The PDK used here is ASAP7 with modified .lib files: the timing, capacitance and power values were changed, while the .lef, .gds and wire RC files are unchanged. All results below are for the modified .lib, and differ from what the original PDK gives.

[config.mk]
export PLATFORM = asap7
export DESIGN_NAME = score_keeper_multi_flat
export DESIGN_NICKNAME = d
export VERILOG_FILES = /design/src/rtl/pong_pkg.sv /design/src/rtl/score_keeper_multi_if.sv /design/src/rtl/score_counter.sv /design/src/rtl/score_keeper_multi.sv /design/src/flat_wrapper.sv
export SDC_FILE = /design/constraint.sdc
export NUM_CORES = 1
export LEC_CHECK = 0
export BC_NLDM_LIB_FILES = /design/modified/asap7sc7p5t_AO_RVT_FF_nldm_211120.lib /design/modified/asap7sc7p5t_INVBUF_RVT_FF_nldm_220122.lib /design/modified/asap7sc7p5t_OA_RVT_FF_nldm_211120.lib /design/modified/asap7sc7p5t_SIMPLE_RVT_FF_nldm_211120.lib /design/modified/asap7sc7p5t_SEQ_RVT_FF_nldm_220123.lib
export BUFFER_PORTS_ARGS = -buffer_cell BUFx2_ASAP7_75t_R
export CAP_MARGIN = 20
export CORE_MARGIN = 0.5
export CORE_UTILIZATION = 50
export CORNER = BC
export CTS_CLUSTER_SIZE = 10
export DETAILED_ROUTE_END_ITERATION = 12
export PLACE_DENSITY_LB_ADDON = 0.3
export REMOVE_ABC_BUFFERS = 1
export SYNTH_ARGS = -nofsm -noshare
export SYNTH_HDL_FRONTEND = slang
export SYNTH_SLANG_ARGS = --single-unit
[constraint.sdc]
# times in ps, capacitances in fF
create_clock -name clk_25MHz -period 480 [get_ports clk_25MHz]
set_input_delay 0 -clock clk_25MHz [delete_from_list [all_inputs] [get_ports clk_25MHz]]
set_output_delay 0 -clock clk_25MHz [all_outputs]
set_load 2 [all_outputs]
[src/rtl/pong_pkg.sv]
// Shared types and default configuration for the score keeper.
package pong_pkg;

  // Game-flow states of the score keeper.
  typedef enum logic [1:0] {
    IDLE    = 2'd0,
    RALLY   = 2'd1,
    PENDING = 2'd2,
    OVER    = 2'd3
  } game_state_e;

  localparam int DEF_NUM_PLAYERS = 2;
  localparam int DEF_SCORE_W     = 8;
  localparam int DEF_WIN_SCORE   = 11;

endpackage : pong_pkg

[src/rtl/score_keeper_multi_if.sv]
// Game-event inputs and scoreboard outputs of the score keeper, bundled.
interface score_keeper_multi_if
  import pong_pkg::*;
#(
  parameter int NUM_PLAYERS = DEF_NUM_PLAYERS,
  parameter int SCORE_W     = DEF_SCORE_W
);
  localparam int IDX_W = $clog2(NUM_PLAYERS);

  logic                           game_start;
  logic [NUM_PLAYERS-1:0]         hit;
  logic                           point_lost;
  logic [9:0]                     x_pixel;
  logic [NUM_PLAYERS*SCORE_W-1:0] scores;
  logic [IDX_W-1:0]               last_hitter;
  logic                           hitter_valid;
  logic                           point_strobe;
  logic                           game_over;
  logic [IDX_W-1:0]               winner;

  // Game logic / video side: produces events, consumes the scoreboard.
  modport master (
    output game_start, hit, point_lost, x_pixel,
    input  scores, last_hitter, hitter_valid, point_strobe, game_over, winner
  );

  // Score keeper side.
  modport slave (
    input  game_start, hit, point_lost, x_pixel,
    output scores, last_hitter, hitter_valid, point_strobe, game_over, winner
  );

endinterface : score_keeper_multi_if

[src/rtl/score_counter.sv]
// Saturating up-counter for one player's score, with synchronous clear.
module score_counter #(
  parameter int SCORE_W = 8
) (
  input  logic               clk,
  input  logic               rst_n,
  input  logic               clr,
  input  logic               inc,
  output logic [SCORE_W-1:0] count
);

  logic [SCORE_W-1:0] count_d, count_q;

  // Next count: clear wins, otherwise add one unless already at full scale.
  always_comb begin
    // NOTE: assigning a default first means every path writes count_d, so no latch is inferred.
    count_d = count_q;
    if (clr) begin
      count_d = '0;
    end else if (inc && (count_q != '1)) begin
      count_d = count_q + SCORE_W'(1);
    end
  end

  // Score register.
  always_ff @(posedge clk or negedge rst_n) begin
    // NOTE: sequential state uses non-blocking assignments so all flops sample pre-edge values.
    if (!rst_n) begin
      count_q <= '0;
    end else begin
      count_q <= count_d;
    end
  end

  assign count = count_q;

endmodule : score_counter

[src/rtl/score_keeper_multi.sv]
// Multi-player pong score keeper: tracks the rally's last hitter, credits
// the point at the next line start after the ball is lost, and ends the
// game when a player reaches WIN_SCORE.
module score_keeper_multi
  import pong_pkg::*;
#(
  parameter int NUM_PLAYERS = DEF_NUM_PLAYERS,
  parameter int SCORE_W     = DEF_SCORE_W,
  parameter int WIN_SCORE   = DEF_WIN_SCORE
) (
  input  logic                 clk_25MHz,
  input  logic                 reset_n,
  score_keeper_multi_if.slave  bus
);

  localparam int IDX_W = $clog2(NUM_PLAYERS);

  // Reject configurations the scoring rules cannot honour.
  if ((WIN_SCORE < 1) || (WIN_SCORE > (2 ** SCORE_W) - 1)) begin : g_bad_win_score
    $error("score_keeper_multi: WIN_SCORE out of range for SCORE_W");
  end
  if ((NUM_PLAYERS < 2) || (NUM_PLAYERS > 4)) begin : g_bad_num_players
    $error("score_keeper_multi: NUM_PLAYERS must be 2..4");
  end

  game_state_e        state_d, state_q;
  logic [IDX_W-1:0]   last_hitter_d, last_hitter_q;
  logic               hitter_valid_d, hitter_valid_q;
  logic               point_strobe_d, point_strobe_q;
  logic               game_over_d, game_over_q;
  logic [IDX_W-1:0]   winner_d, winner_q;

  logic               any_hit;
  logic [IDX_W-1:0]   low_idx;
  logic               inc_en;
  logic               clr;
  logic [SCORE_W-1:0] score_arr [NUM_PLAYERS];
  logic [SCORE_W-1:0] cur_score;
  logic [SCORE_W-1:0] next_score;

  // Lowest-numbered paddle reporting a hit this cycle.
  always_comb begin
    low_idx = '0;
    for (int i = NUM_PLAYERS - 1; i >= 0; i--) begin
      if (bus.hit[i]) low_idx = IDX_W'(i);
    end
  end

  assign any_hit    = |bus.hit;
  assign cur_score  = score_arr[last_hitter_q];
  assign next_score = (cur_score == '1) ? cur_score : cur_score + SCORE_W'(1);

  // Next-state and output decisions; game_start overrides everything.
  always_comb begin
    state_d        = state_q;
    last_hitter_d  = last_hitter_q;
    hitter_valid_d = hitter_valid_q;
    point_strobe_d = 1'b0;
    game_over_d    = game_over_q;
    winner_d       = winner_q;
    inc_en         = 1'b0;
    clr            = 1'b0;

    if (bus.game_start) begin
      state_d        = IDLE;
      last_hitter_d  = '0;
      hitter_valid_d = 1'b0;
      game_over_d    = 1'b0;
      winner_d       = '0;
      clr            = 1'b1;
    end else begin
      unique case (state_q)
        IDLE: begin
          // A lost ball with nobody credited is not a point.
          if (any_hit) begin
            state_d        = RALLY;
            last_hitter_d  = low_idx;
            hitter_valid_d = 1'b1;
          end
        end
        RALLY: begin
          // Losing the ball outranks a simultaneous hit.
          if (bus.point_lost) begin
            state_d = PENDING;
          end else if (any_hit) begin
            last_hitter_d = low_idx;
          end
        end
        PENDING: begin
          // Commit at line start so the scoreboard changes between lines.
          if (bus.x_pixel == 10'd0) begin
            inc_en         = 1'b1;
            point_strobe_d = 1'b1;
            if (next_score >= SCORE_W'(WIN_SCORE)) begin
              state_d     = OVER;
              game_over_d = 1'b1;
              winner_d    = last_hitter_q;
            end else begin
              state_d        = IDLE;
              hitter_valid_d = 1'b0;
            end
          end
        end
        OVER: begin
          state_d = OVER;
        end
        default: state_d = IDLE;
      endcase
    end
  end

  // FSM state and registered outputs.
  always_ff @(posedge clk_25MHz or negedge reset_n) begin
    // NOTE: only control/score flops exist here; all are cleared by the async reset.
    if (!reset_n) begin
      state_q        <= IDLE;
      last_hitter_q  <= '0;
      hitter_valid_q <= 1'b0;
      point_strobe_q <= 1'b0;
      game_over_q    <= 1'b0;
      winner_q       <= '0;
    end else begin
      state_q        <= state_d;
      last_hitter_q  <= last_hitter_d;
      hitter_valid_q <= hitter_valid_d;
      point_strobe_q <= point_strobe_d;
      game_over_q    <= game_over_d;
      winner_q       <= winner_d;
    end
  end

  // One saturating counter per player.
  for (genvar g = 0; g < NUM_PLAYERS; g++) begin : g_player
    score_counter #(
      .SCORE_W (SCORE_W)
    ) u_score (
      .clk   (clk_25MHz),
      .rst_n (reset_n),
      .clr   (clr),
      .inc   (inc_en && (last_hitter_q == IDX_W'(g))),
      .count (score_arr[g])
    );
    assign bus.scores[g*SCORE_W +: SCORE_W] = score_arr[g];
  end

  assign bus.last_hitter  = last_hitter_q;
  assign bus.hitter_valid = hitter_valid_q;
  assign bus.point_strobe = point_strobe_q;
  assign bus.game_over    = game_over_q;
  assign bus.winner       = winner_q;

endmodule : score_keeper_multi
[src/flat_wrapper.sv]
// flat-port wrapper written by rule: the top's interface ports become plain ports
module score_keeper_multi_flat import pong_pkg::*;
#(
  parameter int NUM_PLAYERS = DEF_NUM_PLAYERS,
  parameter int SCORE_W     = DEF_SCORE_W,
  parameter int WIN_SCORE   = DEF_WIN_SCORE
)
  (clk_25MHz, reset_n, bus_game_start, bus_hit, bus_point_lost, bus_x_pixel, bus_scores, bus_last_hitter, bus_hitter_valid, bus_point_strobe, bus_game_over, bus_winner);
  score_keeper_multi_if #(.NUM_PLAYERS(NUM_PLAYERS), .SCORE_W(SCORE_W)) bus_i ();
  input  logic clk_25MHz;
  input  logic reset_n;
  input wire logic [$bits(bus_i.game_start)-1:0] bus_game_start;
  input wire logic [$bits(bus_i.hit)-1:0] bus_hit;
  input wire logic [$bits(bus_i.point_lost)-1:0] bus_point_lost;
  input wire logic [$bits(bus_i.x_pixel)-1:0] bus_x_pixel;
  output wire logic [$bits(bus_i.scores)-1:0] bus_scores;
  output wire logic [$bits(bus_i.last_hitter)-1:0] bus_last_hitter;
  output wire logic [$bits(bus_i.hitter_valid)-1:0] bus_hitter_valid;
  output wire logic [$bits(bus_i.point_strobe)-1:0] bus_point_strobe;
  output wire logic [$bits(bus_i.game_over)-1:0] bus_game_over;
  output wire logic [$bits(bus_i.winner)-1:0] bus_winner;
  assign bus_i.game_start = bus_game_start;
  assign bus_i.hit = bus_hit;
  assign bus_i.point_lost = bus_point_lost;
  assign bus_i.x_pixel = bus_x_pixel;
  assign bus_scores = bus_i.scores;
  assign bus_last_hitter = bus_i.last_hitter;
  assign bus_hitter_valid = bus_i.hitter_valid;
  assign bus_point_strobe = bus_i.point_strobe;
  assign bus_game_over = bus_i.game_over;
  assign bus_winner = bus_i.winner;
  score_keeper_multi #(.NUM_PLAYERS(NUM_PLAYERS), .SCORE_W(SCORE_W), .WIN_SCORE(WIN_SCORE)) u_core (.clk_25MHz(clk_25MHz), .reset_n(reset_n), .bus(bus_i));
endmodule
[asap7_excerpts/config.mk]
# Some lines of asap7/config.mk
# A value set with ?= is a default, which the design's own settings replace.
export DONT_USE_CELLS          = *x1p*_ASAP7* *xp*_ASAP7*
export DONT_USE_CELLS          += SDF* ICG*
export MIN_ROUTING_LAYER       ?= M2
export MIN_CLK_ROUTING_LAYER   ?= M4
export MAX_ROUTING_LAYER       ?= M7
[asap7_excerpts/tech.lef]
# Some lines of asap7/lef/asap7_tech_1x_201209.lef
LAYER M2
  TYPE ROUTING ;
  DIRECTION HORIZONTAL ;
  WIDTH 0.018 ;
  PITCH 0.045 0.036 ;
END M2
LAYER M3
  TYPE ROUTING ;
  DIRECTION VERTICAL ;
  PITCH 0.036 ;
  WIDTH 0.018 ;
END M3
LAYER M4
  TYPE ROUTING ;
  DIRECTION HORIZONTAL ;
  PITCH 0.048 ;
  WIDTH 0.024 ;
END M4
LAYER M5
  TYPE ROUTING ;
  DIRECTION VERTICAL ;
  PITCH 0.048 ;
  WIDTH 0.024 ;
END M5
LAYER M6
  TYPE ROUTING ;
  DIRECTION HORIZONTAL ;
  PITCH 0.064 ;
  WIDTH 0.032 ;
END M6
LAYER M7
  TYPE ROUTING ;
  DIRECTION VERTICAL ;
  PITCH 0.064 ;
  WIDTH 0.032 ;
  TYPE ROUTING ;
  DIRECTION VERTICAL ;
END M7
# Some lines of asap7/lef/asap7sc7p5t_28_R_1x_220121a.lef
SITE asap7sc7p5t
  CLASS CORE ;
  SIZE 0.054 BY 0.270 ;
END asap7sc7p5t
[asap7_excerpts/setRC.tcl]
# Some lines of asap7/setRC.tcl
# kohm/um and fF/um, for estimates until the routed wires are extracted.
set_layer_rc -layer M2 -resistance 4.62311E-02 -capacitance 1.84542E-01
set_layer_rc -layer M3 -resistance 3.63251E-02 -capacitance 1.53955E-01
set_layer_rc -layer M4 -resistance 2.03083E-02 -capacitance 1.89434E-01
set_layer_rc -layer M5 -resistance 1.93005E-02 -capacitance 1.71593E-01
set_layer_rc -layer M6 -resistance 1.18619E-02 -capacitance 1.76146E-01
set_layer_rc -layer M7 -resistance 1.25311E-02 -capacitance 1.47030E-01
set_wire_rc -signal -resistance 3.23151E-02 -capacitance 1.73323E-01
set_wire_rc -clock -resistance 5.13971E-02 -capacitance 1.44549E-01
[asap7_excerpts/modified/cells.lib]
/* modified .lib: these are not the original PDK's values */
/* An excerpt, not the whole library; the values are the modified ones that the flow read. It holds,
   for a selection of cell families, the type with the most instances after synthesis of the first
   run. Some cells of the worst setup path after layout of the first run are included. Delay tables
   are given for some arcs of that path, cut to the rows and columns near its slews and loads.
   Further tables are examples, with their first few index points only. Units and nominal
   conditions, the same in each file, are given once. Everything else is left out. */
/* /design/modified/asap7sc7p5t_AO_RVT_FF_nldm_211120.lib (modified) */
library (asap7sc7p5t_AO_RVT_FF_nldm_211120) {
  delay_model : table_lookup;
  capacitive_load_unit (1,ff);
  leakage_power_unit : "1pW";
  time_unit : "1ps";
  voltage_unit : "1V";
  nom_voltage : 0.77;
  lu_table_template (delay_template_7x7_x1) {
    variable_1 : input_net_transition;
    variable_2 : total_output_net_capacitance;
  }
  cell (AO21x1_ASAP7_75t_R) {
    area : 0.08748;
    leakage_power () {
      value : 94.3174;
    }
    pin (Y) {
      direction : output;
      function : "(A1 * A2) + (B)";
      timing () {
        related_pin : "A1";
        timing_sense : positive_unate;
        timing_type : combinational;
        cell_rise (delay_template_7x7_x1) {
          index_1 ("5, 10, 20");
          index_2 ("0.72, 1.44");
          values ( \
            "19.6888, 23.321", \
            "21.0907, 24.7288", \
            "23.4118, 27.1165" \
          );
        }
      }
    }
    pin (A1) {
      direction : input;
      capacitance : 0.74401;
      rise_capacitance : 0.74401;
      fall_capacitance : 0.733916;
    }
    pin (A2) {
      direction : input;
      capacitance : 0.761008;
      rise_capacitance : 0.761008;
      fall_capacitance : 0.760801;
    }
    pin (B) {
      direction : input;
      capacitance : 0.761356;
      rise_capacitance : 0.752182;
      fall_capacitance : 0.761356;
    }
  }
}
/* /design/modified/asap7sc7p5t_INVBUF_RVT_FF_nldm_220122.lib (modified) */
library (asap7sc7p5t_INVBUF_RVT_FF_nldm_211120) {
  lu_table_template (delay_template_7x7_x1) {
    variable_1 : input_net_transition;
    variable_2 : total_output_net_capacitance;
  }
  power_lut_template (power_template_7x7_x1) {
    variable_1 : input_transition_time;
    variable_2 : total_output_net_capacitance;
  }
  cell (BUFx2_ASAP7_75t_R) {
    area : 0.0729;
    leakage_power () {
      value : 84.3692;
    }
    pin (Y) {
      direction : output;
      function : "A";
      timing () {
        related_pin : "A";
        timing_sense : positive_unate;
        timing_type : combinational;
        cell_rise (delay_template_7x7_x1) {
          index_1 ("5, 10");
          index_2 ("1.44, 2.88, 5.76");
          values ( \
            "16.4262, 19.3866, 24.636", \
            "18.4, 21.3528, 26.6054" \
          );
        }
      }
    }
    pin (A) {
      direction : input;
      capacitance : 0.761695;
      rise_capacitance : 0.761695;
      fall_capacitance : 0.761252;
    }
  }
  cell (INVx1_ASAP7_75t_R) {
    area : 0.04374;
    leakage_power () {
      value : 22.179;
    }
    pin (Y) {
      direction : output;
      function : "!A";
      internal_power () {
        related_pin : "A";
        rise_power (power_template_7x7_x1) {
          index_1 ("5, 10");
          index_2 ("0.72, 1.44, 2.88");
          values ( \
            "0.235732, 0.242782, 0.248567", \
            "0.22697, 0.231213, 0.235507" \
          );
        }
      }
    }
    pin (A) {
      direction : input;
      capacitance : 0.868319;
      rise_capacitance : 0.868271;
      fall_capacitance : 0.868319;
    }
  }
  cell (INVx2_ASAP7_75t_R) {
    area : 0.05832;
    pin (Y) {
      direction : output;
      function : "!A";
      timing () {
        related_pin : "A";
        timing_sense : negative_unate;
        timing_type : combinational;
        cell_rise (delay_template_7x7_x1) {
          index_1 ("40, 80, 160");
          index_2 ("2.88, 5.76");
          values ( \
            "27.3605, 38.723", \
            "36.9005, 52.0326", \
            "50.1411, 70.6129" \
          );
        }
      }
    }
    pin (A) {
      direction : input;
      capacitance : 1.67697;
      rise_capacitance : 1.67575;
      fall_capacitance : 1.67697;
    }
  }
}
/* /design/modified/asap7sc7p5t_OA_RVT_FF_nldm_211120.lib (modified) */
library (asap7sc7p5t_OA_RVT_FF_nldm_211120) {
  lu_table_template (delay_template_7x7_x1) {
    variable_1 : input_net_transition;
    variable_2 : total_output_net_capacitance;
  }
  cell (OAI21x1_ASAP7_75t_R) {
    area : 0.11664;
    leakage_power () {
      value : 76.0069;
    }
    pin (Y) {
      direction : output;
      function : "(!A1 * !A2) + (!B)";
      timing () {
        related_pin : "A1";
        timing_sense : negative_unate;
        timing_type : combinational;
        cell_rise (delay_template_7x7_x1) {
          index_1 ("5, 10, 20");
          index_2 ("0.72, 1.44, 2.88");
          values ( \
            "9.91133, 12.4021, 17.2211", \
            "11.8684, 14.32, 19.1538", \
            "15.1345, 18.1669, 23.3448" \
          );
        }
      }
    }
    pin (A1) {
      direction : input;
      capacitance : 1.06572;
      rise_capacitance : 1.06572;
      fall_capacitance : 1.05343;
    }
    pin (A2) {
      direction : input;
      capacitance : 0.927871;
      rise_capacitance : 0.926745;
      fall_capacitance : 0.927871;
    }
    pin (B) {
      direction : input;
      capacitance : 1.18585;
      rise_capacitance : 1.18531;
      fall_capacitance : 1.18585;
    }
  }
}
/* /design/modified/asap7sc7p5t_SIMPLE_RVT_FF_nldm_211120.lib (modified) */
library (asap7sc7p5t_SIMPLE_RVT_FF_nldm_250407) {
  lu_table_template (delay_template_7x7) {
    variable_1 : input_net_transition;
    variable_2 : total_output_net_capacitance;
  }
  power_lut_template (power_template_7x7) {
    variable_1 : input_transition_time;
    variable_2 : total_output_net_capacitance;
  }
  cell (AND3x1_ASAP7_75t_R) {
    area : 0.08748;
    cell_leakage_power : 83.1822;
    leakage_power () {
      value : 83.1822;
    }
    pin (Y) {
      direction : output;
      function : "(A * B * C)";
      timing () {
        related_pin : "A";
        timing_sense : positive_unate;
        timing_type : combinational;
        cell_rise (delay_template_7x7) {
          index_1 ("10, 20, 40");
          index_2 ("0.72, 1.44");
          values ( \
            "35.3179, 40.6046", \
            "40.4871, 45.8015", \
            "47.45, 52.8176" \
          );
        }
      }
      internal_power () {
        related_pin : "C";
        rise_power (power_template_7x7) {
          index_1 ("5, 10");
          index_2 ("0.72, 1.44");
          values ( \
            "0.322291, 0.331044", \
            "0.312788, 0.321446" \
          );
        }
      }
    }
    pin (A) {
      direction : input;
      capacitance : 0.705588;
      rise_capacitance : 0.704616;
      fall_capacitance : 0.705588;
    }
    pin (B) {
      direction : input;
      capacitance : 0.661443;
      rise_capacitance : 0.661443;
      fall_capacitance : 0.649378;
    }
    pin (C) {
      direction : input;
      capacitance : 0.69705;
      rise_capacitance : 0.69705;
      fall_capacitance : 0.684156;
    }
  }
  cell (NAND2x1_ASAP7_75t_R) {
    area : 0.08748;
    cell_leakage_power : 56.9578;
    leakage_power () {
      value : 56.9578;
    }
    pin (Y) {
      direction : output;
      function : "(!A) + (!B)";
      timing () {
        related_pin : "A";
        timing_sense : negative_unate;
        timing_type : combinational;
        cell_rise (delay_template_7x7) {
          index_1 ("5, 10");
          index_2 ("0.72, 1.44");
          values ( \
            "12.1753, 15.3188", \
            "14.7485, 17.9109" \
          );
        }
      }
    }
    pin (A) {
      direction : input;
      capacitance : 1.15451;
      rise_capacitance : 1.15451;
      fall_capacitance : 1.11848;
    }
    pin (B) {
      direction : input;
      capacitance : 1.15619;
      rise_capacitance : 1.15447;
      fall_capacitance : 1.15619;
    }
  }
  cell (NOR2x1_ASAP7_75t_R) {
    area : 0.08748;
    cell_leakage_power : 43.5793;
    leakage_power () {
      value : 43.5793;
    }
    pin (Y) {
      direction : output;
      function : "(!A * !B)";
      timing () {
        related_pin : "A";
        timing_sense : negative_unate;
        timing_type : combinational;
        cell_rise (delay_template_7x7) {
          index_1 ("5, 10, 20");
          index_2 ("0.72, 1.44, 2.88");
          values ( \
            "13.6602, 17.4634, 24.9021", \
            "16.1139, 20.0385, 27.5143", \
            "19.275, 23.9542, 32.2611" \
          );
        }
      }
    }
    pin (A) {
      direction : input;
      capacitance : 1.13302;
      rise_capacitance : 1.09486;
      fall_capacitance : 1.13302;
    }
    pin (B) {
      direction : input;
      capacitance : 1.14836;
      rise_capacitance : 1.14836;
      fall_capacitance : 1.14632;
    }
  }
  cell (OR2x2_ASAP7_75t_R) {
    area : 0.08748;
    pin (Y) {
      direction : output;
      function : "(A) + (B)";
      timing () {
        related_pin : "B";
        timing_sense : positive_unate;
        timing_type : combinational;
        cell_rise (delay_template_7x7) {
          index_1 ("10, 20");
          index_2 ("1.44, 2.88, 5.76");
          values ( \
            "16.6977, 19.3013, 23.9029", \
            "19.7794, 22.38, 26.984" \
          );
        }
      }
    }
    pin (A) {
      direction : input;
      capacitance : 0.734872;
      rise_capacitance : 0.718734;
      fall_capacitance : 0.734872;
    }
    pin (B) {
      direction : input;
      capacitance : 0.732214;
      rise_capacitance : 0.732214;
      fall_capacitance : 0.731483;
    }
  }
  cell (OR3x1_ASAP7_75t_R) {
    area : 0.08748;
    cell_leakage_power : 55.3331;
    leakage_power () {
      value : 55.3331;
    }
    pin (Y) {
      direction : output;
      function : "(A) + (B) + (C)";
    }
    pin (A) {
      direction : input;
      capacitance : 0.83673;
      rise_capacitance : 0.83673;
      fall_capacitance : 0.835158;
    }
    pin (B) {
      direction : input;
      capacitance : 0.784879;
      rise_capacitance : 0.769869;
      fall_capacitance : 0.784879;
    }
    pin (C) {
      direction : input;
      capacitance : 0.827223;
      rise_capacitance : 0.810449;
      fall_capacitance : 0.827223;
    }
  }
  cell (TIEHIx1_ASAP7_75t_R) {
    area : 0.04374;
    cell_leakage_power : 1.08106;
    leakage_power () {
      value : 1.08106;
    }
    pin (H) {
      direction : output;
      function : "1";
    }
  }
  cell (XNOR2x2_ASAP7_75t_R) {
    area : 0.16038;
    cell_leakage_power : 165.171;
    leakage_power () {
      value : 165.171;
    }
    pin (Y) {
      direction : output;
      function : "(A * B) + (!A * !B)";
      timing () {
        related_pin : "A";
        timing_sense : non_unate;
        timing_type : combinational;
        cell_rise (delay_template_7x7) {
          index_1 ("5, 10, 20");
          index_2 ("1.44, 2.88, 5.76");
          values ( \
            "26.7485, 29.6735, 34.9248", \
            "28.239, 31.1709, 36.417", \
            "30.8476, 33.7758, 39.0354" \
          );
        }
      }
    }
    pin (A) {
      direction : input;
      capacitance : 1.0606;
      rise_capacitance : 1.05431;
      fall_capacitance : 1.0606;
    }
    pin (B) {
      direction : input;
      capacitance : 0.994053;
      rise_capacitance : 0.994053;
      fall_capacitance : 0.899853;
    }
  }
}
/* /design/modified/asap7sc7p5t_SEQ_RVT_FF_nldm_220123.lib (modified) */
library (asap7sc7p5t_SEQ_RVT_FF_nldm_220123) {
  lu_table_template (delay_template_7x7) {
    variable_1 : input_net_transition;
    variable_2 : total_output_net_capacitance;
  }
  power_lut_template (passive_power_template_7x1) {
    variable_1 : input_transition_time;
  }
  cell (DFFASRHQNx1_ASAP7_75t_R) {
    area : 0.37908;
    leakage_power () {
      value : 175.417;
    }
    pin (QN) {
      direction : output;
      function : "IQN";
      timing () {
        related_pin : "CLK";
        timing_sense : non_unate;
        timing_type : rising_edge;
        cell_fall (delay_template_7x7) {
          index_1 ("10, 20, 40, 80");
          index_2 ("5.76, 11.52");
          values ( \
            "68.9306, 87.4175", \
            "72.2687, 90.7524", \
            "77.2017, 95.6967", \
            "83.7555, 102.27" \
          );
        }
      }
    }
    pin (CLK) {
      direction : input;
      capacitance : 0.52831;
      rise_capacitance : 0.52831;
      fall_capacitance : 0.528106;
      internal_power () {
        when : "(!D * !RESETN * !SETN * !QN)";
        rise_power (passive_power_template_7x1) {
          index_1 ("5, 10");
          values ( \
            "0.29436, 0.290101" \
          );
        }
      }
    }
    pin (D) {
      direction : input;
      capacitance : 0.6546;
      rise_capacitance : 0.6546;
      fall_capacitance : 0.651537;
    }
    pin (RESETN) {
      direction : input;
      capacitance : 0.843054;
      rise_capacitance : 0.843054;
      fall_capacitance : 0.840318;
    }
    pin (SETN) {
      direction : input;
      capacitance : 1.22268;
      rise_capacitance : 1.22022;
      fall_capacitance : 1.22268;
    }
    ff (IQN,IQNN) {
      clear : "!SETN";
      clocked_on : "CLK";
      next_state : "!D";
      preset : "!RESETN";
    }
  }
}
(results with the modified .lib)
* Use of the excerpt's cells after synthesis of the first run *
cells by type
  cell                           count  total area (µm²)
  INVx1                          25     1.094
  DFFASRHQNx1                    23     8.719
  AND3x1                         14     1.225
  OR3x1                          11     0.962
  OAI21x1                        9      1.050
  OR2x2                          9      0.787
  NOR2x1                         7      0.612
  BUFx2                          6      0.437
  AO21x1                         5      0.437
  NAND2x1                        5      0.437
  XNOR2x2                        2      0.321
  INVx2                          1      0.058
  TIEHIx1                        1      0.044
  types not in the excerpt (17)  41     5.001
  total                          159    21.185

* Slew, load and delay along the final worst setup path of the first run *
Loads are pin plus wire capacitance. Wire resistance can move a delay away from a plain table lookup.

launch
  path kind = reg2reg
  clock arrival at the launching flip-flop = 48.5 ps

arcs
  cell         pins     edges       wire delay to the input (ps)  input transition (ps)  output load (fF)  arc delay (ps)  output arrival (ps)
  DFFASRHQNx1  CLK->QN  rise->fall  0.0                           39.6                   6.33              78.7            127.2
  INVx2        A->Y     fall->rise  0.5                           53.1                   3.55              33.3            161.0
  AND4x2       B->Y     rise->rise  0.1                           41.6                   5.74              82.7            243.9
  AND2x4       B->Y     rise->rise  0.4                           54.1                   2.30              45.8            290.1
  AND3x1       A->Y     rise->rise  0.1                           17.4                   0.79              39.6            329.9
  OR2x2        B->Y     rise->rise  0.1                           19.6                   0.72              18.3            348.3

end of the path
  arrival = 348.3 ps
  required time = 516.0 ps
  setup slack = 167.7 ps

(results with the modified .lib)
==> flow_summary_export.csv, run 1 <==
group,metric,value,unit
run_status,status,"finished, final reports clean",
clock_network,cts.sinks,23,
synthesis,synth_ff_type,"DFFASRHQNx1",
synthesis,synthCells,159,
route,dr.pass1.iters,4,
clock_network,h-tree-depth,1,
layout,drive_gt1_share,35.29,%
layout,syn_to_final_growth,23.74,%
global_routing,grt_max_degree,24,
setup_path,required,516,ps
floorplanning,initial_core_util,53.09,%
timing,rsz0062_at_grt,"no",
floorplanning,fp-row-count,23,
clock_network,cts_buffers,3,
layout,diodes,0,
route,first_iter_violations,37,
setup_path,crit_arrival,348,ps
route,vias,1606,
setup_path,cp-end-kind,"register",
synthesis,ys_seq_area_share,41.16,%
power,peakVddDrop,1.686,mV
setup_path,cpLargestDelayFamily,"simple AND/OR/NAND/NOR gates",
route,routedWlPerCell,1.457,um
global_routing,first_global_vias,1582,
clock_network,cts_setup_buffers,0,
setup_path,path_buf_inv,1,
timing,fin_tns_setup,0,ps
route,m4_length,30,um
timing,finalSetupViolations,0,
setup_path,worstPathMaxFanout,7,
synthesis,ys_warn_count,1,
synthesis,yosys.area.top_type_share,41.16,%
clock_network,cts_buffer_depth,2,
power,powerDensity,4174,nW/um^2
route,routedLengthm2,140,um
power,finalPower,0.0001094,W
floorplanning,ioPinCount,37,
route,m3WireLength,195,um
synthesis,synth_commonest_cells,"INVx1, DFFASRHQNx1, AND3x1, OR3x1, OR4x1",
timing,tightestPinTransition,95.60,ps
global_routing,grt_usage,9.121,%
clock_network,cts_root_buffer,"BUFx2",
place,gp_congestion,0.4986,
synthesis,ys_types,30,
place,dp_hpwl,303.8,um
layout,nets,238,
setup_path,critPathSlowestCell,"AND4x2",
timing,finClkSkew,5.367,ps
synthesis,syn_area_per_cell,0.1332,sq um
clock_network,cts_resized,0,
route,drc,0,
floorplanning,core_region_area,39.91,sq um
timing,fin_crit_sh,65.07,%
place,port_buffers,36,
timing,max_freq,3202,MHz
global_routing,globalRoute.totalOverflow,0,
setup_path,max_stage_delay,83,ps
floorplanning,dieArea,56.39,sq um
synthesis,synth.most_common_cell,"INVx1",
timing,max_slew_margin,70.12,%
layout,utilization,65.69,%
timing,report.final.hold_viol_count,0,
synthesis,synth_area,21.19,sq um
synthesis,synth_area_leaders,"DFFASRHQNx1, AND3x1, INVx1",
clock_network,clk_latency,50,ps
timing,period_minus_slack,312.3,ps
layout,fill_cells,219,
route,ant_nets,0,
global_routing,grt_pass1_wl,672,um
min_path,min_path_type,"primary input to asynchronous set/reset pin",
power,p_leak,12.05,nW
setup_path,cp-start-kind,"register",
synthesis,synth.ff_latch_count,23,
run,maxCapViolations,0,
synthesis,synth_top_cell_by_area,"DFFASRHQNx1",
synthesis,async_reset_ff_share,100.0,%
timing,maxSlewViolCount,0,
floorplanning,fp.dieW,7.509,um
route,routed_wl,389,um
floorplanning,fp.dieH,7.509,um
clock_network,cts_tree,"built",
route,drt-vias-per-instance,6.015,
clock_network,cts.reportedPaths.clkPinSlew,42,ps
setup_path,crit_type,"register to register",
setup_path,path_cells,"INVx2, AND4x2, AND2x4, AND3x1, OR2x2",
## placed cells by master (no fill, tap or decap), types with 4 or more instances in the layout
cell and instances:
DFFASRHQNx1 23, NOR2x1 7, OR2x2 9, NAND2x1 5, OR4x1 10, OA21x2 4, INVx1 25, OAI21x1 9
BUFx2 46, OA211x2 4, AND3x1 14, TIEHIx1 23, AO21x1 5, AND2x2 4, OR3x1 11, AND4x1 4
## cells by family after synthesis
| logic type | after synthesis | synth area share [%] |
|---|---|---|
| AO/OA/AOI/OAI | 28 | 14.80 |
| XOR/XNOR | 2 | 1.514 |
| buffers and inverters | 34 | 9.429 |
| flip-flops | 23 | 41.16 |
| other | 1 | 0.2065 |
| AND/OR/NAND/NOR | 71 | 32.90 |
## sequential cells by signal, summed over array words and instances, names as in the netlist
register                       cells
u_core.bus.game_over               1
u_core.bus.winner                  1
u_core.bus.last_hitter             1
u_core.g_player.u_score.count     16
u_core.bus.hitter_valid            1
u_core.state_q                     2
u_core.bus.point_strobe            1
## timing repair
item / 4_1_cts / 5_1_grt
endpoints found under the setup margin: 0 / 0
hold buffers: 7 / 0
endpoints found under the hold margin: 29 / 0
## cell type report
class	instances	area [sq um]	share of cell area, %
multi-input cells	101	10.42	39.77
flip-flops and latches	23	8.719	33.26
repair buffers	43	3.135	11.96
well taps	46	1.341	5.117
inverters	27	1.298	4.950
tie cells	23	1.006	3.838
clock buffers	3	0.2187	0.8343
clock inverters	1	0.07290	0.2781
## report_power, final
group | internal [W] | leakage, nW | total, W | switching [W]
Clock | 0.0000136 | 0.160 | 0.0000388 | 0.0000252
Sequential | 0.0000381 | 2.13 | 0.0000420 | 0.00000386
Combinational | 0.0000133 | 9.76 | 0.0000286 | 0.0000153
Total | 0.0000650 | 12.1 | 0.000109 | 0.0000444
## through the flow
| step | std cells | worst slack (ps) | hold slack, ps | cell area, sq um |
|---|---|---|---|---|
| 6_report | 267 | 167.7 | 3.526 | 26.21 |
| 5_1_grt | 267 | 160.8 | 3.734 | 26.21 |
| 4_1_cts | 267 | 169.6 | 3.461 | 26.21 |
| 3_5_place_dp | 256 | 177.2 | 17.61 | 25.41 |
| 3_3_place_gp | 256 | 181.4 | 18.07 | 25.41 |
| 2_1_floorplan | 174 | 186.6 | -20.12 | 21.45 |
## worst reg2reg max path, stage by stage (launching register included)
cell and delay (ps):
DFFASRHQNx1 79, INVx2 34, AND4x2 83, AND2x4 46
AND3x1 40, OR2x2 18
## path summary, 6_finish.rpt
path                                           start                             endpoint  slack [ps]  cells past startpoint
worst max-delay path               u_core.state_q[1]  u_core.g_player[0].u_score.count[2]         168                      5
worst min-delay path                         reset_n  u_core.g_player[1].u_score.count[6]           4                      4
worst max register to register     u_core.state_q[1]  u_core.g_player[0].u_score.count[2]         168                      5
worst min register to register  u_core.bus.game_over                 u_core.bus.game_over          54                      1
max in group asynchronous                    reset_n  u_core.g_player[0].u_score.count[4]         450                      4
min in group clk_25MHz                    bus_hit[1]               u_core.bus.last_hitter           5                      4
## metal layers
layer  vias to the layer above  GRT usage (%)  share of wire, %
M1                         639              -                 -
M2                         853          20.70                36
M3                          89          18.05                50
M4                          25          1.919               7.7
M5                           0          4.118               5.7
M6                           0              0                 0
M7                           -              0                 0
Note: power is estimated with default switching activity, not from simulation.
==> run 2, diff against run 1 <==
Settings changed: ABC_AREA set to 1.
Clock period 480 ps to 257 ps, I/O delays scaled along.
(results with the modified .lib)
==> flow_summary_export.csv, run 2 <==
group,metric,value,unit
place,place_inst,317,
timing,max_slew_margin,68.69,%
clock_network,cts_buffer_depth,2,
clock_network,clk_latency,49,ps
layout,drive_gt1_share,45.17,%
timing,fin_crit_sh,101.9,%
power,seqPwrFrac,29.4,%
floorplanning,fp.dieW,7.853,um
layout,nets,307,
floorplanning,fp-row-count,25,
setup_path,reg2reg_from,"u_core.g_player[0].u_score.count[4]",
power,powerDensity,10490,nW/um^2
synthesis,synth_area,23.49,sq um
setup_path,cp-start-kind,"register",
setup_path,cp-end-kind,"register",
route,routedWlPerCell,1.356,um
route,dr.pass1.iters,2,
synthesis,ys_types,29,
synthesis,synth_area_leaders,"DFFASRHQNx1, OAI21x1, NAND2x1",
clock_network,cts_root_buffer,"BUFx2",
place,port_buffers,36,
synthesis,ys_warn_count,1,
setup_path,path_buf_inv,2,
timing,max_freq,3818,MHz
floorplanning,ioPinCount,37,
floorplanning,dieArea,61.67,sq um
clock_network,cts_tree,"built",
route,vias,1989,
power,power.internal,0.0002022,W
timing,fin_hold_ws,2.683,ps
setup_path,path_cells,"INVx3, NAND2x2, OR3x2, NOR2x2, OAI21x1, BUFx3, OAI21x1",
synthesis,synth_ff_type,"DFFASRHQNx1",
power,p_leak,18.31,nW
setup_path,r2r_slack,-5,ps
setup_path,critPathSlowestCell,"DFFASRHQNx1",
synthesis,synthCells,181,
setup_path,crit_type,"register to register",
timing,maxSlewViolCount,0,
global_routing,grt_pass1_wl,759,um
power,pwr-share-comb,49.7,%
power,power.share.clock,20.8,%
global_routing,globalRoute.totalOverflow,0,
layout,multi_input_area,12.93,sq um
setup_path,crit_end,"u_core.g_player[0].u_score.count[6]",
min_path,min_path_type,"primary input to register",
setup_path,cpLargestDelayFamily,"flip-flops",
timing,finClkSkew,4.141,ps
run_status,status,"finished with violations",
setup_path,cp.depth,7,
synthesis,synth.most_common_cell,"OAI21x1",
setup_path,max_stage_delay,73,ps
layout,utilization,72.35,%
global_routing,grt_usage,9.881,%
layout,fill_cells,244,
clock_network,cts.sinks,23,
timing,finalSetupViolations,17,
layout,syn_to_final_growth,41.47,%
clock_network,h-tree-depth,1,
route,drt-vias-per-instance,5.850,
synthesis,ys_seq_area_share,37.12,%
route,m4_length,47,um
route,routedLengthm2,160,um
power,peakVddDrop,3.343,mV
synthesis,synth_top_cell_by_area,"DFFASRHQNx1",
floorplanning,fp.dieH,7.853,um
clock_network,cts_buffers,3,
setup_path,worstPathMaxFanout,6,
setup_path,required,290,ps
run,maxCapViolations,0,
layout,seq_area,8.719,sq um
layout,instances_no_fill,340,
route,routed_wl,461,um
power,sw_frac_of_total,41.97,%
timing,report.final.hold_viol_count,0,
setup_path,r2r-end,"u_core.g_player[0].u_score.count[6]",
route,m3WireLength,237,um
layout,largest_register_ffs,16,
run_status,violations,"setup timing",
setup_path,rr_worst_depth,7,
floorplanning,core_region_area,45.93,sq um
global_routing,grt_max_degree,24,
synthesis,yosys.area.top_type_share,37.12,%
route,ant_nets,0,
setup_path,crit_arrival,295,ps
timing,rsz0062_at_grt,"yes",
route,drc,0,
setup_path,crit_start,"u_core.g_player[0].u_score.count[4]",
clock_network,cts.reportedPaths.clkPinSlew,39,ps
synthesis,syn_area_per_cell,0.1298,sq um
floorplanning,initial_core_util,51.14,%
timing,tightestPinTransition,100.2,ps
synthesis,async_reset_ff_share,100.0,%
power,switchingPower,0.0001463,W
timing,period_minus_slack,261.9,ps
route,first_iter_violations,13,
place,dp_hpwl,345.7,um
layout,final_cell_mix,"BUFx2, BUFx3, OAI21x1",
setup_path,crit_top_cell,"OAI21x1",
synthesis,synth_commonest_cells,"OAI21x1, INVx1, NAND2x1, DFFASRHQNx1, OR4x1",
global_routing,first_global_vias,1874,
layout,diodes,0,
synthesis,synth.ff_latch_count,23,
place,gp_congestion,0.5109,
power,finalPower,0.0003485,W
layout,mostFrequentLayoutCell,"BUFx2",
min_path,hold_depth,5,
timing,finalWorstSetupSlack,-4.920,ps
-- run 2: final cells by class --
cell class	instances	area share, %
clock buffer	4	0.8776
tap	50	4.388
inverter	35	5.134
sequential	23	26.24
timing repair buffer	87	21.41
tie	23	3.028
multi-input combinational	118	38.92
-- run 2: worst min path at each step --
stage / startpoint / slack [ps] / to
2_1_floorplan: reset_n / -20 / u_core.bus.game_over
3_3_place_gp: reset_n / 19 / u_core.g_player[1].u_score.count[1]
3_5_place_dp: reset_n / 19 / u_core.g_player[1].u_score.count[1]
4_1_cts: bus_hit[1] / 0.9 / u_core.bus.last_hitter
5_1_grt: bus_hit[1] / 2 / u_core.bus.last_hitter
6_report: bus_point_lost / 3 / u_core.state_q[0]
-- run 2: layer usage --
| layer | vias up | track usage, % | share of wire (%) |
|---|---|---|---|
| M5 | 0 | 2.723 | 3.3 |
| M7 | - | 0 | 0 |
| M6 | 0 | 0 | 0 |
| M3 | 127 | 21.23 | 51 |
| M4 | 20 | 2.032 | 10 |
| M1 | 787 | - | - |
| M2 | 1055 | 21.75 | 35 |
-- run 2: logic make-up after synthesis --
logic type	after synthesis	synth area share, %
buffers and inverters	39	9.125
AO/OA/AOI/OAI	45	21.54
other	1	0.1862
XOR/XNOR	4	2.731
AND/OR/NAND/NOR	69	29.30
flip-flops	23	37.12
-- run 2: worst reg2reg max path, delay by kind of cell (launching register included) --
family	cells	stage delay, ps
buf+inv	2	60
flops	1	73
compound gates	2	43
simple gates	3	70
-- run 2: what timing repair did --
action / 4_1_cts / 5_1_grt
endpoints found under the hold margin: 26 / 0
hold buffers: 10 / 0
endpoints found under the setup margin: 14 / 19
gates resized for setup: 6 / 2
setup buffers: 3 / 5
pin swaps: 15 / 8
gates cloned: 1 / 0
-- run 2: metrics by stage --
step	cell area [sq um]	worst slack [ps]	TNS, ps
floorplan	24.01	-44.53	-429.1
detailed placement	31.01	-10.46	-25.75
global route	33.23	-14.86	-193.2
global placement	31.01	-6.729	-15.50
CTS	32.67	-5.717	-54.93
finish	33.23	-4.920	-50.26
-- run 2: power groups by stage --
stage | registers [W] | logic (W) | clock network (W)
2_1_floorplan | 0.000111 | 0.0000849 | 0
3_3_place_gp | 0.000105 | 0.000151 | 0
3_5_place_dp | 0.000105 | 0.000152 | 0
4_1_cts | 0.000103 | 0.000160 | 0.0000738
5_1_grt | 0.000103 | 0.000179 | 0.0000766
6_report | 0.000103 | 0.000173 | 0.0000726
==> run 3, diff against run 2 <==
Settings changed: CORE_MARGIN 0.5 to not set, PLACE_DENSITY set to 0.77, PLACE_DENSITY_LB_ADDON 0.3 to not set.
(results with the modified .lib)
==> flow_summary_export.csv, run 3 (synthesized netlist as in run 2, its figures left out) <==
group,metric,value,unit
power,switchingPower,0.0001472,W
route,drc,0,
min_path,min_path_type,"primary input to register",
setup_path,cp-end-kind,"register",
global_routing,globalRoute.totalOverflow,0,
setup_path,crit_type,"register to register",
power,peakVddDrop,3.129,mV
floorplanning,fp-row-count,25,
power,powerDensity,10390,nW/um^2
clock_network,clk_latency,49,ps
floorplanning,core_region_area,45.93,sq um
setup_path,crit_arrival,299,ps
min_path,hp-start,"bus_point_lost",
power,seqPwrFrac,29.0,%
place,dp_slack,-10.57,ps
setup_path,rr_worst_depth,7,
global_routing,grt_pass1_wl,835,um
layout,syn_to_final_growth,43.52,%
setup_path,r2r-end,"u_core.g_player[0].u_score.count[5]",
timing,fin_crit_sh,103.5,%
timing,finClkSkew,3.613,ps
power,power.share.clock,20.8,%
clock_network,h-tree-depth,1,
setup_path,reg2reg_from,"u_core.g_player[0].u_score.count[4]",
power,sw_frac_of_total,42.03,%
floorplanning,initial_core_util,51.14,%
min_path,hold_depth,5,
setup_path,critPathSlowestCell,"DFFASRHQNx1",
clock_network,cts_root_buffer,"BUFx2",
route,routed_wl,503,um
timing,finalWorstSetupSlack,-8.915,ps
setup_path,required,291,ps
setup_path,path_cells,"INVx3, NAND2x2, OR3x2, NOR2x2, OAI21x1, BUFx3, OAI21x1",
power,pwr-share-comb,50.2,%
route,drt-vias-per-instance,5.664,
floorplanning,fp.dieW,8.853,um
power,p_leak,18.93,nW
setup_path,r2r_slack,-9,ps
layout,largest_register_ffs,16,
layout,mostFrequentLayoutCell,"BUFx2",
timing,report.final.hold_viol_count,0,
run_status,status,"finished with violations",
route,vias,1954,
clock_network,cts_buffer_depth,2,
timing,max_slew_margin,68.79,%
place,dp_hpwl,375.3,um
floorplanning,ioPinCount,37,
place,gp_congestion,0.5047,
timing,maxSlewViolCount,0,
floorplanning,fp.dieH,8.853,um
route,routedWlPerCell,1.458,um
min_path,holdPathEnd,"u_core.state_q[0]",
power,power.internal,0.0002031,W
layout,drive_gt1_share,46.10,%
route,ant_nets,0,
timing,period_minus_slack,265.9,ps
timing,finalSetupViolations,13,
timing,tightestPinTransition,99.87,ps
setup_path,worstPathMaxFanout,6,
place,port_buffers,36,
global_routing,grt_max_degree,24,
place,place_inst,319,
run_status,violations,"setup timing",
run,maxCapViolations,0,
timing,fin_hold_ws,3.259,ps
layout,diodes,0,
global_routing,first_global_vias,1975,
clock_network,cts.reportedPaths.clkPinSlew,39,ps
clock_network,cts_tree,"built",
floorplanning,dieArea,78.38,sq um
setup_path,cp-start-kind,"register",
layout,nets,312,
route,first_iter_violations,32,
clock_network,cts.sinks,23,
clock_network,cts_buffers,3,
timing,max_freq,3761,MHz
setup_path,crit_top_cell,"OAI21x1",
timing,rsz0062_at_grt,"yes",
layout,final_cell_mix,"BUFx2, BUFx3, OAI21x1",
setup_path,max_stage_delay,78,ps
route,dr.pass1.iters,4,
layout,instances_no_fill,345,
global_routing,grt_usage,8.321,%
-- run 3: timing repair --
item                                    4_1_cts  5_1_grt
cloned                                        1        0
resized for setup                             3        6
endpoints found under the setup margin       14       19
setup buffers                                 7        4
pin swaps                                    10       10
hold buffers                                 10        2
endpoints found under the hold margin        26        3
-- run 3: power groups by stage --
stage	combinational (W)	clock [W]	sequential (W)
finish	0.000176	0.0000728	0.000102
global route	0.000183	0.0000773	0.000103
CTS	0.000171	0.0000736	0.000102
detailed placement	0.000156	0	0.000106
global placement	0.000155	0	0.000105
floorplan	0.0000849	0	0.000111
-- run 3: critical path, delay by kind of cell, from the launching register on --
kind,cells,cell delay [ps]
flip-flops,1,77
AND/OR/NAND/NOR,3,67
AO/OA/AOI/OAI,2,43
buffers and inverters,2,60
-- run 3: final cells by class --
cell class                 instances  area (sq um)
inverter                          35         1.706
tie                               23         1.006
timing repair buffer              92         7.596
sequential                        23         8.719
multi-input combinational        118         12.93
fill                             243         12.22
clock buffer                       4        0.2916
tap                               50         1.458
-- run 3: how the worst max path moves through the flow --
stage,startpoint,end,slack [ps],depth (start not counted)
after floorplan,u_core.state_q[0],u_core.g_player[1].u_score.count[0],-45,7
after detailed placement,u_core.state_q[1],u_core.state_q[0],-11,8
after global placement,u_core.state_q[1],u_core.state_q[0],-6,8
after CTS,u_core.g_player[0].u_score.count[4],u_core.g_player[0].u_score.count[5],-6,7
after global routing,u_core.g_player[0].u_score.count[4],u_core.g_player[0].u_score.count[5],-16,7
final,u_core.g_player[0].u_score.count[4],u_core.g_player[0].u_score.count[5],-9,7
-- run 3: metal layers --
metal | track usage [%] | routed length, um
M2 | 18.09 | 181
M3 | 17.27 | 259
M4 | 2.077 | 47
M5 | 2.790 | 15
M6 | 0 | 0
M7 | 0 | 0
-- run 3: through the flow --
stage	TNS (ps)	power [W]	utilization, %	cell area, sq um
floorplan	-429.1	0.0001962	-	24.01
global placement	-20.20	0.0002598	67.90	31.19
detailed placement	-44.78	0.0002616	67.90	31.19
CTS	-30.29	0.0003465	71.84	32.99
global route	-201.9	0.0003626	73.40	33.71
finish	-64.74	0.0003503	73.40	33.71
